## src/rtl/nwr_target.sv

```systemverilog
// SRIO NWRITE / NWRITE_R target: decodes HELLO headers and streams payload to the user port.
// Define NWR_TARGET_RESP_EN to generate the single-beat response for NWRITE_R.
module nwr_target #(
    parameter int CHECK_DEST_ID = 1
) (
    input  logic        log_clk,
    input  logic        log_rst_n,
    input  logic [15:0] local_id,
    input  logic        treq_tvalid,
    output logic        treq_tready,
    input  logic        treq_tlast,
    input  logic [63:0] treq_tdata,
    input  logic [7:0]  treq_tkeep,
    input  logic [31:0] treq_tuser,
    output logic        tresp_tvalid,
    input  logic        tresp_tready,
    output logic        tresp_tlast,
    output logic [63:0] tresp_tdata,
    output logic [7:0]  tresp_tkeep,
    output logic [31:0] tresp_tuser,
    output logic        user_tvalid,
    input  logic        user_tready,
    output logic [63:0] user_tdata,
    output logic [7:0]  user_tkeep,
    output logic        user_tfirst,
    output logic        user_tlast,
    output logic [33:0] user_addr,
    output logic [15:0] user_tsize,
    output logic        err_o,
    output logic [15:0] drop_cnt
);

    localparam logic [3:0] FTYPE_WRITE    = 4'd5;
    localparam logic [3:0] TTYPE_NWRITE   = 4'd4;
    localparam logic [3:0] TTYPE_NWRITE_R = 4'd5;

`ifdef NWR_TARGET_RESP_EN
    typedef enum logic [1:0] {IDLE, DATA, DROP, RESP} state_t;
`else
    typedef enum logic [1:0] {IDLE, DATA, DROP} state_t;
`endif

    state_t      state, state_next;
    logic [7:0]  size_r;
    logic [33:0] addr_r;
    logic [5:0]  beat_cnt;
    logic [15:0] drop_r;
    logic        hdr_ok, data_hs, len_err, resp_active;
    logic [5:0]  exp_beats;
`ifdef NWR_TARGET_RESP_EN
    logic [7:0]  tid_r;
    logic [1:0]  prio_r;
    logic [15:0] src_r;
    logic        nwr_r_r;
`endif

    function automatic logic [15:0] sat_inc(input logic [15:0] v);
        return (v == 16'hFFFF) ? v : v + 16'd1;
    endfunction

    function automatic logic [1:0] prio_inc(input logic [1:0] p);
        return (p == 2'd3) ? p : p + 2'd1;
    endfunction

    assign hdr_ok = (treq_tdata[55:52] == FTYPE_WRITE) &&
                    ((treq_tdata[51:48] == TTYPE_NWRITE) || (treq_tdata[51:48] == TTYPE_NWRITE_R)) &&
                    ((CHECK_DEST_ID == 0) || (treq_tuser[15:0] == local_id));
    assign data_hs   = treq_tvalid && user_tready;
    assign exp_beats = {1'b0, size_r[7:3]} + 6'd1;
    assign len_err   = treq_tlast && ((beat_cnt + 6'd1) != exp_beats);

    always_ff @(posedge log_clk) begin
        if (!log_rst_n) state <= IDLE;
        else            state <= state_next;
    end

    always_comb begin
        state_next = state;
        case (state)
            IDLE: if (treq_tvalid && !treq_tlast) state_next = hdr_ok ? DATA : DROP;
            DATA: if (data_hs && treq_tlast) begin
                state_next = IDLE;
`ifdef NWR_TARGET_RESP_EN
                if (nwr_r_r && !len_err) state_next = RESP;
`endif
            end
            DROP: if (treq_tvalid && treq_tlast) state_next = IDLE;
`ifdef NWR_TARGET_RESP_EN
            RESP: if (tresp_tready) state_next = IDLE;
`endif
            default: state_next = IDLE;
        endcase
    end

    // Outputs are held quiet for as long as reset is asserted, not just after the first edge.
    always_comb begin
        treq_tready = 1'b0;
        user_tvalid = 1'b0;
        user_tfirst = 1'b0;
        user_tlast  = 1'b0;
        err_o       = 1'b0;
        resp_active = 1'b0;
        if (log_rst_n) begin
            case (state)
                IDLE: begin
                    treq_tready = 1'b1;
                    err_o       = treq_tvalid && treq_tlast;
                end
                DATA: begin
                    treq_tready = user_tready;
                    user_tvalid = treq_tvalid;
                    user_tfirst = treq_tvalid && (beat_cnt == 6'd0);
                    user_tlast  = treq_tvalid && treq_tlast;
                    err_o       = data_hs && len_err;
                end
                DROP: treq_tready = 1'b1;
`ifdef NWR_TARGET_RESP_EN
                RESP: resp_active = 1'b1;
`endif
                default: treq_tready = 1'b0;
            endcase
        end
    end

    always_ff @(posedge log_clk) begin
        if (!log_rst_n) begin
            size_r   <= '0;
            addr_r   <= '0;
            beat_cnt <= '0;
            drop_r   <= '0;
`ifdef NWR_TARGET_RESP_EN
            tid_r    <= '0;
            prio_r   <= '0;
            src_r    <= '0;
            nwr_r_r  <= 1'b0;
`endif
        end else if (state == IDLE && treq_tvalid) begin
            size_r   <= treq_tdata[43:36];
            addr_r   <= treq_tdata[33:0];
            beat_cnt <= '0;
`ifdef NWR_TARGET_RESP_EN
            tid_r    <= treq_tdata[63:56];
            prio_r   <= treq_tdata[46:45];
            src_r    <= treq_tuser[31:16];
            nwr_r_r  <= (treq_tdata[51:48] == TTYPE_NWRITE_R);
`endif
            if (treq_tlast || !hdr_ok) drop_r <= sat_inc(drop_r);
        end else if (state == DATA && data_hs) begin
            beat_cnt <= beat_cnt + 6'd1;
        end
    end

    assign user_tdata = treq_tdata;
    assign user_tkeep = treq_tkeep;
    assign user_addr  = addr_r;
    assign user_tsize = {8'h00, size_r} + 16'd1;
    assign drop_cnt   = drop_r;

`ifdef NWR_TARGET_RESP_EN
    assign tresp_tvalid = resp_active;
    assign tresp_tlast  = resp_active;
    assign tresp_tkeep  = {8{resp_active}};
    assign tresp_tdata  = {tid_r, 4'hD, 4'h0, 1'b0, prio_inc(prio_r), 1'b0, 8'h00, 36'h0};
    assign tresp_tuser  = {local_id, src_r};
`else
    logic unused;
    assign unused       = &{1'b0, treq_tuser[31:16], tresp_tready, resp_active};
    assign tresp_tvalid = 1'b0;
    assign tresp_tlast  = 1'b0;
    assign tresp_tkeep  = '0;
    assign tresp_tdata  = '0;
    assign tresp_tuser  = '0;
`endif

endmodule
```

## config.mk

```make
export PLATFORM = ihp-sg13g2
export DESIGN_NAME = nwr_target
export DESIGN_NICKNAME = d
export VERILOG_FILES = /design/src/rtl/nwr_target.sv
export SDC_FILE = /design/constraint.sdc
export NUM_CORES = 1
export LEC_CHECK = 0
export ABC_AREA = 0
export BUFFER_PORTS_ARGS = -buffer_cell sg13g2_buf_2
export CELL_PAD_IN_SITES_DETAIL_PLACEMENT = 0
export CELL_PAD_IN_SITES_GLOBAL_PLACEMENT = 1
export CORE_ASPECT_RATIO = 0.75
export CORE_UTILIZATION = 30
export DETAILED_ROUTE_END_ITERATION = 10
export PLACE_DENSITY_LB_ADDON = 0.1
export SYNTH_ARGS = -nofsm -noshare
export SYNTH_HDL_FRONTEND = slang
export SYNTH_SLANG_ARGS = --single-unit
```

## constraint.sdc

```tcl
create_clock -name log_clk -period 1.6 [get_ports log_clk]
set_input_delay 0 -clock log_clk [delete_from_list [all_inputs] [get_ports log_clk]]
set_output_delay 0 -clock log_clk [all_outputs]
set_load 0.01 [all_outputs]
```

# Word level (Yosys, flattened, before mapping)
# Cells that the tools add are included.
# word_totals
input_bits	126
out_inout_bits	249
word_cells	58
mem_bits_rw	0
ff_bits	66
latch_bits	0
memories	0
mem_bits_ro	0
# op_classes
magnitude_cmp	0
eq_ne	11
mul	0
n_div	0
add_sub_neg	4
shifts	0
mux	15
reduce_logical	21
n_bitwise	2
# ops
operator	count
$add A16 B1 Y16 const B	1
$eq A16 B16 Y1	1
$eq A16 B16 Y1 const B	1
$eq A4 B3 Y1 const B	3
$logic_and A1 B1 Y1	11
$add A8 B1 Y9 const B	1
$mux W1	8
$mux W2	4
$add A5 B1 Y6 const B	1
$add A6 B1 Y6 const B	1
$logic_not A6 Y1	1
$ne A2 B2 Y1 const B	3
$ne A6 B6 Y1	1
$pmux W2 S3	1
$reduce_and A3 Y1	2
$pmux W1 S2	2
$reduce_or A2 Y1	2
$eq A2 B1 Y1 const B	1
$eq A2 B2 Y1 const B	1
$logic_not A1 Y1	2
$logic_not A2 Y1	1
$logic_or A1 B1 Y1	2
$not A1 Y1	2

# Logic depth before layout (Yosys ltp)
# Gate-level depths: netlist (run 1).
# depth
word_depth	7
ltp_mapped	7
mapped_depth_nobuf	6

# Worst setup path before layout (run 1)
# No wires, ideal clock.
# synth_path
path_kind	register -> register
startpoint	register drop_r[10], in the netlist drop_cnt[10]
endpoint	register drop_r[7], in the netlist drop_cnt[7]
path_stages_with_launch	7
arrival_time_ps	1094
required_time_ps	1482
path_buffers	0
setup_time_ps	118
period_less_slack_ps	1212
path_slack_ps	388
cell_sequence	dfrbpq_1 -> and4_2 -> nand4_1 -> or3_1 -> nand3_1 -> nor3_1 -> mux2_1
# synth_via
elab_chain_cells	3
# synth_rtl
element	line_no	text
start, declared	47	logic [15:0] drop_r;
start signal, assigned	147	if (treq_tlast || !hdr_ok) drop_r <= sat_inc(drop_r);
$eq A16 B16 Y1	58	return (v == 16'hFFFF) ? v : v + 16'd1;
$not A1 Y1 (no line)	-	
$reduce_and A3 Y1 (no line)	-	
# No other way between the ends.
# A chain may end at the register's enable or synchronous reset.

# Final worst setup path (run 1)
# layout_path
startpoint	register size_r[4]
endpoint	output port err_o
# layout_via
elab_chain_cells	6
# layout_rtl
element	line_no	text
start, declared	44	logic [7:0] size_r;
start signal, assigned	138	size_r <= treq_tdata[43:36];
$add A5 B1 Y6	69	assign exp_beats = {1'b0, size_r[7:3]} + 6'd1;
$ne A6 B6 Y1	70	assign len_err = treq_tlast && ((beat_cnt + 6'd1) != exp_beats);
$logic_and A1 B1 Y1	70	
$logic_and A1 B1 Y1	114	err_o = data_hs && len_err;
$pmux W1 S2	104	case (state)
$mux W1	103	if (log_rst_n) begin
end, declared	29	output logic err_o,
# No other way between the ends.

==> impl_metrics.env, run 1 <==
export IMPL_status="finished with violations"
export IMPL_violations="fanout limit"
export IMPL_grt_pass1_vias=4478
export IMPL_tap_cells=0
export IMPL_syn_area_um2=7893
export IMPL_p_total_mw=5.059
export IMPL_startpoint="size_r[4]"
export IMPL_drtIter0Drc=126
export IMPL_routed_wirelength_mm=22.66
export IMPL_sw_frac_of_total_pct=19.31
export IMPL_finalHoldViolCount=0
export IMPL_die_area_um2=39010
export IMPL_crit_path_max_fanout=6
export IMPL_drv_slew=0
export IMPL_path_class="reg2out"
export IMPL_nets=1002
export IMPL_nFillCells=1609
export IMPL_cp_required_ns=1.60
export IMPL_initial_utilization_pct=31.06
export IMPL_path_clk_slew_ns=0.03
export IMPL_cts_root_buf="buf_8"
export IMPL_cts_sinks=66
export IMPL_cts_repair_resized=0
export IMPL_synth_cell_types=31
export IMPL_leakage_nw=942.5
export IMPL_crit_arrival_ns=1.41
export IMPL_synth_top_area_share_pct=40.97
export IMPL_design_core_area_um2=25410
export IMPL_p_int_mw=4.081
export IMPL_num_antenna_cells=0
export IMPL_fin_util_pct=44.49
export IMPL_gp_congestion=0.5979
export IMPL_grt_setup_unrepaired="false"
export IMPL_synth_seq_cells=66
export IMPL_grt_antenna_before_repair=0
export IMPL_synth_area_per_cell_um2=13.07
export IMPL_slew_headroom_pct=80.32
export IMPL_die_y_um=175.5
export IMPL_die_width_um=222.3
export IMPL_grt_max_degree=17
export IMPL_r2r_start="state[1]"
export IMPL_syn_to_final_growth_pct=43.22
export IMPL_synthTopCellsByArea="dfrbpq_1 41%, buf_1 18%, nand2_1 8.5%, a21oi_1 6.2%, xor2_1 3.3%"
export IMPL_htreeDepth=4
export IMPL_hold_path_class="in2out"
export IMPL_first_pass_iters=6
export IMPL_cts_tree="built"
export IMPL_max_cap_viol_count=0
export IMPL_fin_crit_sh_pct=88.22
export IMPL_dp_hpwl_mm=18.85
export IMPL_switchingPower_uw=976.7
export IMPL_p_comb_share_pct=11.0
export IMPL_vias=4074
export IMPL_r2r_end="drop_cnt[5]"
export IMPL_dr_wl_metal4_um=204
export IMPL_endpoint="err_o"
export IMPL_cts_max_path_buffers=2
export IMPL_dr_wl_metal3_mm=9.236
export IMPL_yosysWarnings=1
export IMPL_drv_fanout=1
export IMPL_grt_util_all_layers_pct=7.403
export IMPL_wire_per_inst_um=25.52
export IMPL_synth_largest_area_cell="dfrbpq_1"
export IMPL_io_buffers=198
export IMPL_drive_gt1_share_pct=24.44
export IMPL_setup_tns_final_ns=0
export IMPL_avgViaCountPerCell=4.588
export IMPL_fmax_mhz=708.4
export IMPL_io_pins=375
export IMPL_final_setup_viol_count=0
export IMPL_r2r_slack_ns=0.22
export IMPL_clock_skew_ns=0.003829
export IMPL_tightest_slew_ns=0.4934
export IMPL_ff2ff_path_depth=6
export IMPL_p_clk_share_pct=42.6
export IMPL_fin_hold_ws_ns=0.000007670
export IMPL_yosysSeqAreaShare_pct=40.97
export IMPL_grt_pass1_wl_mm=32.75
export IMPL_antenna_left=0
export IMPL_metal2_length_mm=13.22
export IMPL_power_frac_seq_pct=46.4
export IMPL_fin_crit_ns=1.412
export IMPL_placementRows=36
export IMPL_endpoint_kind="output port"
export IMPL_worstSetupStartpointType="register"
export IMPL_p_per_area_nw_per_um2=447.6
export IMPL_vdd_drop_max_v=0.007273
export IMPL_syn_inst=604
export IMPL_clk_latency_ns=0.29
export IMPL_cts_buffers=17
export IMPL_min_from="treq_tdata[46]"
export IMPL_gr_total_overflow=0
export IMPL_drc=0
==> cell usage after synthesis, drive strengths merged <==
library cell	instances
buf	205
nand2	93
dfrbpq	66
a21oi	54
nor2	30
xor2	18
nand4	15
xnor2	15
and2	13
nand3	13
inv	12
nor4	11
mux2	9
nor2b	9
or3	9
nor3	8
o21ai	6
and3	4
a22oi	3
and4	3
nand2b	3
a221oi	1
or2	1
or4	1
tiehi	1
tielo	1
==> per-layer routing <==
layer,vias up,track usage [%],share of wire [%]
Metal1,2216,-,-
Metal2,1818,18.75,58
Metal3,40,11.47,41
Metal4,0,0.08907,0.90
Metal5,-,0,0
==> worst min path at each step <==
stage	to	slack [ns]	depth (start not counted)
2_1_floorplan	user_tdata[0]	0.07	1
3_3_place_gp	user_tdata[48]	0.00004	0
3_5_place_dp	user_tdata[48]	0.00004	0
4_1_cts	user_tdata[48]	0.00004	0
5_1_grt	user_tdata[57]	0.00007	0
6_report	user_tdata[46]	0.000008	0
==> per-stage QoR <==
step	worst slack (ns)	std cells	instance area, um^2
floorplan	0.3879	781	9177
global placement	0.2490	811	9727
detailed placement	0.2309	811	9727
CTS	0.1338	888	11300
global route	0.002834	888	11300
finish	0.1884	888	11300
==> area by class of cell <==
| type | count | area (um^2) | share of cell area [%] |
|---|---|---|---|
| flip-flops and latches | 66 | 3233 | 28.60 |
| multi-input cells | 319 | 3065 | 27.11 |
| repair buffers | 281 | 2816 | 24.91 |
| tie cells | 179 | 1299 | 11.49 |
| clock buffers | 17 | 749.3 | 6.629 |
| clock inverters | 14 | 76.20 | 0.6742 |
| inverters | 12 | 65.32 | 0.5778 |
==> sequential cells by signal, indices dropped and copies added (netlist names) <==
signal	count
beat_cnt	6
size_r	8
drop_cnt	16
user_addr	34
state	2
==> cell families after synthesis <==
group,after synthesis,share of synthesized area (%)
other,2,0.1839
AOI/OAI and AO/OA,64,7.493
muxes,9,2.069
DFF,66,40.97
buffers and inverters,217,20.02
and+or+nand+nor,213,23.20
xor gates and xnor gates,33,6.069
==> power by group through the flow <==
stage / combinational [mW] / sequential, mW / clock (mW)
floorplan: 0.320 / 2.37 / 0
global placement: 0.472 / 2.36 / 0
detailed placement: 0.475 / 2.37 / 0
CTS: 0.543 / 2.35 / 2.20
global route: 0.617 / 2.35 / 2.27
finish: 0.558 / 2.35 / 2.15
==> placed cells by master (no fill, tap or decap), types with 15 or more instances in the layout <==
cell type | Yosys | final
xnor2_1 | 15 | 15
nand2_1 | 92 | 92
buf_1 | 201 | 37
tielo | 1 | 113
nand4_1 | 15 | 15
dlygate4sd3_1 | 0 | 46
buf_2 | 2 | 198
inv_1 | 12 | 26
a21oi_1 | 54 | 54
nor2_1 | 30 | 30
tiehi | 1 | 66
buf_16 | 0 | 16
xor2_1 | 18 | 18
dfrbpq_1 | 66 | 66
==> critical path: stages, from the launching register on <==
cell and delay (ns):
dfrbpq_1 0.25, nand4_1 0.20, nor2b_1 0.15, nor4_1 0.08, nor2_1 0.06, a22oi_1 0.08, a221oi_1 0.17, buf_2 0.13
==> what timing repair did <==
| action | in CTS | in global routing |
|---|---|---|
| setup buffers | 0 | 0 |
| hold endpoints to repair | 45 | 0 |
| setup endpoints to repair | 0 | 0 |
| hold buffers | 46 | 0 |
No activity file was read; power rests on OpenSTA's default activity.
==> inputs of run 2 (changes only) <==
==> constraint.sdc (replaced) <==
create_clock -name log_clk -period 1.6 [get_ports log_clk]
set_input_delay 0.16 -clock log_clk [delete_from_list [all_inputs] [get_ports log_clk]]
set_output_delay 0.16 -clock log_clk [all_outputs]
set_load 0.01 [all_outputs]
==> run 2 against run 1 <==
- the flow still finishes with violations (fanout limit)
- count of clock-buffer cells in the layout is the same
- critical endpoint is now beat_cnt[5]
- flip-flop and latch count stayed put
- largest power group unchanged
- utilization decreased by 2.1 points
- register-to-register slack worse by 0.17 ns
- first-iteration DRC count is 1.6% lower
- critical path type is now reg2reg
- design area is 4.8% lower
- fmax shrank 9.2%
- via count down 2.2%
- sequential power about the same
==> impl_metrics.env, run 2 (synthesis results as in run 1) <==
export IMPL_max_cap_viol_count=0
export IMPL_drc=0
export IMPL_slowest_delay_ns=0.20
export IMPL_slew_headroom_pct=89.41
export IMPL_grt_pass1_vias=4237
export IMPL_regArea_um2=3244
export IMPL_fin_crit_ns=1.554
export IMPL_syn_to_final_growth_pct=36.39
export IMPL_cts_tree="built"
export IMPL_dr_wl_metal4_um=175
export IMPL_worstSetupStartpointType="register"
export IMPL_cts_root_buf="buf_8"
export IMPL_placementRows=36
export IMPL_largest_reg_flops=34
export IMPL_fmax_mhz=643.3
export IMPL_crit_arrival_ns=1.73
export IMPL_drive_gt1_share_pct=26.33
export IMPL_first_pass_iters=4
export IMPL_wire_per_inst_um=26.02
export IMPL_htreeDepth=4
export IMPL_sw_frac_of_total_pct=19.32
export IMPL_clock_skew_ns=0.01561
export IMPL_nets=980
export IMPL_nFillCells=1681
export IMPL_drv_slew=0
export IMPL_routed_wirelength_mm=22.54
export IMPL_violations="fanout limit"
export IMPL_vias=3983
export IMPL_slowest_stage="dfrbpq_2"
export IMPL_final_common_cell="buf_2"
export IMPL_die_area_um2=39010
export IMPL_worstPathCellList="nand4_1 -> buf_1 -> buf_1 -> buf_1 -> buf_1 -> buf_1 -> buf_1 -> buf_1 -> buf_1 -> buf_1 -> buf_1 -> buf_1 -> nor2_2 -> nand2_1 -> xor2_1 -> nor2_1"
export IMPL_hold_path_class="in2reg"
export IMPL_tap_cells=0
export IMPL_antenna_left=0
export IMPL_p_per_area_nw_per_um2=464.1
export IMPL_crit_buf_inv=11
export IMPL_metal2_length_mm=13.27
export IMPL_status="finished with violations"
export IMPL_die_width_um=222.3
export IMPL_p_int_mw=4.029
export IMPL_dr_wl_metal3_mm=9.090
export IMPL_initial_utilization_pct=31.06
export IMPL_crit_path_max_fanout=5
export IMPL_cts_max_path_buffers=2
export IMPL_vdd_drop_max_v=0.007905
export IMPL_cts_buffers=17
export IMPL_grt_max_degree=17
export IMPL_drtIter0Drc=124
export IMPL_io_buffers=198
export IMPL_drv_fanout=1
export IMPL_cp_common_cell="buf_1"
export IMPL_die_y_um=175.5
export IMPL_endpoint_kind="register"
export IMPL_cts_sinks=66
export IMPL_io_pins=375
export IMPL_p_clk_share_pct=43.1
export IMPL_path_class="reg2reg"
export IMPL_setup_tns_final_ns=0
export IMPL_clk_latency_ns=0.30
export IMPL_path_clk_slew_ns=0.03
export IMPL_multi_input_area_um2=3083
export IMPL_layout_common_cells="199 x buf_2, 113 x tielo, 92 x nand2_1"
export IMPL_final_setup_viol_count=0
export IMPL_cp_required_ns=1.78
export IMPL_design_core_area_um2=25410
export IMPL_top_layer="Metal4"
export IMPL_grt_setup_unrepaired="true"
export IMPL_switchingPower_uw=965.4
export IMPL_num_antenna_cells=0
export IMPL_gp_congestion=0.5982
export IMPL_p_total_mw=4.996
export IMPL_dp_hpwl_mm=18.89
export IMPL_avgViaCountPerCell=4.599
export IMPL_grt_antenna_before_repair=0
export IMPL_finalHoldViolCount=0
export IMPL_tightest_slew_ns=0.2655
export IMPL_cpLargestDelayFamily="buffers and inverters"
export IMPL_p_comb_share_pct=10.0
export IMPL_grt_util_all_layers_pct=7.324
export IMPL_ctsHoldBuffers=0
export IMPL_leakage_nw=953.8
export IMPL_grt_pass1_wl_mm=32.08
export IMPL_fin_crit_sh_pct=97.15
export IMPL_gr_total_overflow=0
export IMPL_power_frac_seq_pct=46.9
-- run 2: cell types whose count changed in the layout (fill, tap and decap cells not counted), sizes merged --
cell,delta
buf,+24
dlygate4sd3,-46
-- run 2: final timing paths --
path,from,to,slack [ns],cells past startpoint
setup reg to reg,beat_cnt[0],beat_cnt[5],0.05,16
hold reg to reg,user_addr[4],user_addr[4],0.30,2
setup / recovery,beat_cnt[0],beat_cnt[5],0.05,16
hold / removal,treq_tdata[5],user_addr[5],0.04,3
-- run 2: cell type report --
| type | count | share of cell area (%) |
|---|---|---|
| flip-flops and latches | 66 | 30.14 |
| multi-input cells | 319 | 28.64 |
| repair buffers | 259 | 20.88 |
| tie cells | 179 | 12.07 |
| clock buffers | 17 | 6.961 |
| clock inverters | 14 | 0.7079 |
| inverters | 12 | 0.6068 |
-- run 2: repair_timing --
action | in CTS | in global routing
gates cloned | 0 | 0
setup endpoints to repair | 1 | 4
hold endpoints to repair | 0 | 0
gates resized for setup | 1 | 8
pin swaps | 3 | 4
setup buffers | 14 | 12
-- run 2: worst reg2reg max path: cells and delay by family (launching register included) --
kind          cells  stage delay, ns
buf+inv          11            0.77
simple gates      4            0.34
flops             1            0.20
xor+xnor          1            0.11
-- run 2: through the flow --
| step | std cells | utilization, % | hold slack, ns | setup slack [ns] | area, um^2 |
|---|---|---|---|---|---|
| final | 866 | 42.37 | 0.03505 | 0.04556 | 10760 |
| after detailed placement | 809 | 38.26 | 0.2902 | 0.09787 | 9722 |
| after floorplan | 781 | - | 0.2658 | 0.3879 | 9177 |
| after CTS | 854 | 41.92 | 0.01987 | 0.002467 | 10650 |
| after global placement | 809 | 38.26 | 0.2873 | 0.1086 | 9722 |
| after global routing | 866 | 42.37 | 0.0008085 | -0.07438 | 10760 |
-- run 2: layer usage --
layer,track usage (%),vias up
Metal3,11.08,24
Metal2,18.88,1781
Metal5,0,-
Metal1,-,2178
Metal4,0.08907,0
-- run 2: power by group through the flow --
| stage | registers [mW] | clock network, mW | logic (mW) |
|---|---|---|---|
| after floorplan | 2.37 | 0 | 0.320 |
| after global placement | 2.36 | 0 | 0.476 |
| after detailed placement | 2.36 | 0 | 0.480 |
| after CTS | 2.34 | 2.21 | 0.482 |
| after global routing | 2.35 | 2.29 | 0.556 |
| final | 2.35 | 2.15 | 0.498 |
==> inputs of run 3 (changes only) <==
--- a/config.mk
+++ b/config.mk
@@ -12,3 +12,3 @@
 export CORE_ASPECT_RATIO = 0.75
-export CORE_UTILIZATION = 30
+export CORE_UTILIZATION = 27
 export DETAILED_ROUTE_END_ITERATION = 10
==> constraint.sdc (replaced) <==
create_clock -name log_clk -period 1.3 [get_ports log_clk]
set_input_delay 0.26 -clock log_clk [delete_from_list [all_inputs] [get_ports log_clk]]
set_output_delay 0.26 -clock log_clk [all_outputs]
set_load 0.01 [all_outputs]
==> run 3 against run 2 <==
- the run ends with fanout limit, setup timing unresolved
- clock skew down 0.0050 ns
- non-clock buffer count grew 68
- wire length up 3.0%
- design area rose by 7.1%
- sequential power is 23% higher
- first-iteration DRC count is 12% lower
- die area increased by 9.1%
- power rose by 25%
- flip-flop and latch count is the same
- combinational power grew 41%
- worst setup slack got worse by 0.39 ns
==> impl_metrics.env, run 3 (synthesis results as in run 1) <==
export IMPL_status="finished with violations"
export IMPL_violations="fanout limit, setup timing"
export IMPL_tightest_slew_ns=0.2199
export IMPL_clock_skew_ns=0.01063
export IMPL_design_core_area_um2=28270
export IMPL_first_pass_iters=4
export IMPL_path_clk_slew_ns=0.03
export IMPL_use_metal3_pct=11.78
export IMPL_fin_hold_ws_ns=0.1391
export IMPL_fmax_mhz=609.6
export IMPL_cts_sinks=66
export IMPL_die_area_um2=42550
export IMPL_p_int_mw=5.023
export IMPL_largest_reg_flops=34
export IMPL_clk_latency_ns=0.30
export IMPL_path_class="reg2out"
export IMPL_grt_util_all_layers_pct=7.001
export IMPL_io_pins=375
export IMPL_max_cap_viol_count=0
export IMPL_grt_busiest_layer="Metal2"
export IMPL_grt_pass1_wl_mm=33.49
export IMPL_placementRows=38
export IMPL_cp_required_ns=1.04
export IMPL_sw_frac_of_total_pct=19.46
export IMPL_syn_to_final_growth_pct=46.02
export IMPL_p_total_mw=6.238
export IMPL_cts_root_buf="buf_8"
export IMPL_cts_max_path_buffers=2
export IMPL_dpl_cell_area_um2=10280
export IMPL_num_antenna_cells=0
export IMPL_setup_tns_final_ns=-0.7522
export IMPL_routed_wirelength_mm=23.22
export IMPL_cts_buffers=17
export IMPL_nets=1048
export IMPL_global_route_usage_metal2_pct=16.63
export IMPL_drive_gt1_share_pct=28.48
export IMPL_p_per_area_nw_per_um2=541.3
export IMPL_dp_hpwl_mm=19.83
export IMPL_slew_headroom_pct=91.23
export IMPL_leakage_nw=1099
export IMPL_io_buffers=198
export IMPL_layout_common_cells="212 x buf_2, 113 x tielo, 102 x buf_1"
export IMPL_htreeDepth=4
export IMPL_drv_slew=0
export IMPL_antenna_left=0
export IMPL_dp_cells=876
export IMPL_worstSetupStartpointType="register"
export IMPL_final_setup_viol_count=6
export IMPL_initial_utilization_pct=27.92
export IMPL_hold_path_class="in2reg"
export IMPL_final_common_cell="buf_2"
export IMPL_endpoint_kind="output port"
export IMPL_postLayoutCellArea_um2=11530
export IMPL_setup_ws_ns=-0.3403
export IMPL_grt_antenna_before_repair=0
export IMPL_grt_pass1_vias=4513
export IMPL_cts_tree="built"
export IMPL_wire_per_inst_um=24.86
export IMPL_die_y_um=183.1
export IMPL_power_frac_seq_pct=46.2
export IMPL_vias=4103
export IMPL_fin_crit_ns=1.640
export IMPL_avgViaCountPerCell=4.393
export IMPL_p_clk_share_pct=42.5
export IMPL_p_comb_share_pct=11.3
export IMPL_fin_crit_sh_pct=126.2
export IMPL_grt_setup_unrepaired="true"
export IMPL_gp_congestion=0.5986
export IMPL_use_metal4_pct=0.1036
export IMPL_tap_cells=0
export IMPL_fin_cells=934
export IMPL_die_width_um=232.4
export IMPL_grt_max_degree=17
export IMPL_gr_total_overflow=0
export IMPL_switchingPower_mw=1.214
export IMPL_vdd_drop_max_v=0.01376
export IMPL_crit_path_max_fanout=3
export IMPL_drtIter0Drc=109
export IMPL_nFillCells=1849
export IMPL_drv_fanout=1
export IMPL_crit_arrival_ns=1.38
export IMPL_finalHoldViolCount=0
export IMPL_ctsHoldBuffers=0
export IMPL_drc=0
## run 3: cell types whose count changed in the layout (fill, tap and decap cells not counted), sizes merged
cell and delta:
buf +68
## run 3: worst max-delay path: stages, from the launching register on
cell and delay, ns:
dfrbpq_2 0.20, nand4_1 0.15, buf_2 0.12, nor2b_2 0.06, nor4_1 0.06, nor2_1 0.06, a22oi_1 0.09, a221oi_1 0.20
buf_2 0.14
## run 3: power groups by stage
stage / clock (mW) / combinational (mW) / sequential (mW)
finish: 2.65 / 0.702 / 2.88
global route: 2.82 / 0.779 / 2.89
detailed placement: 0 / 0.650 / 2.90
floorplan: 0 / 0.394 / 2.92
CTS: 2.72 / 0.674 / 2.88
global placement: 0 / 0.646 / 2.90
## run 3: what timing repair did
item / 4_1_cts / 5_1_grt
pin swaps: 12 / 20
setup endpoints to repair: 8 / 27
gates resized for setup: 24 / 26
setup buffers: 17 / 17
## run 3: layout make-up
class	count	area (um^2)	area share, %
Clock buffer	17	749.3	6.502
Clock inverter	14	76.20	0.6612
Inverter	12	70.76	0.6140
Multi-Input combinational cell	319	3148	27.31
Sequential cell	66	3248	28.18
Tie cell	179	1299	11.27
Timing Repair Buffer	327	2934	25.46
## run 3: layer usage
| layer | part of all wire, % | wire [um] |
|---|---|---|
| Metal3 | 45 | 10450 |
| Metal2 | 54 | 12620 |
| Metal5 | 0 | 0 |
| Metal4 | 0.63 | 147 |
## run 3: path summary, 6_finish.rpt
path	start	to	slack, ns	cells past startpoint
hold reg to reg	user_addr[28]	user_addr[28]	0.29	2
setup / recovery	size_r[6]	err_o	-0.34	8
hold / removal	treq_tdata[23]	user_addr[23]	0.14	3
setup reg to reg	drop_cnt[9]	drop_cnt[5]	0.04	7
## run 3: metrics by stage
step / setup slack (ns) / util (%)
finish: -0.3403 / 40.77
global route: -0.4891 / 40.77
CTS: -0.3431 / 40.18
detailed placement: -0.2162 / 36.37
global placement: -0.1999 / 36.35
floorplan: 0.05552 / -
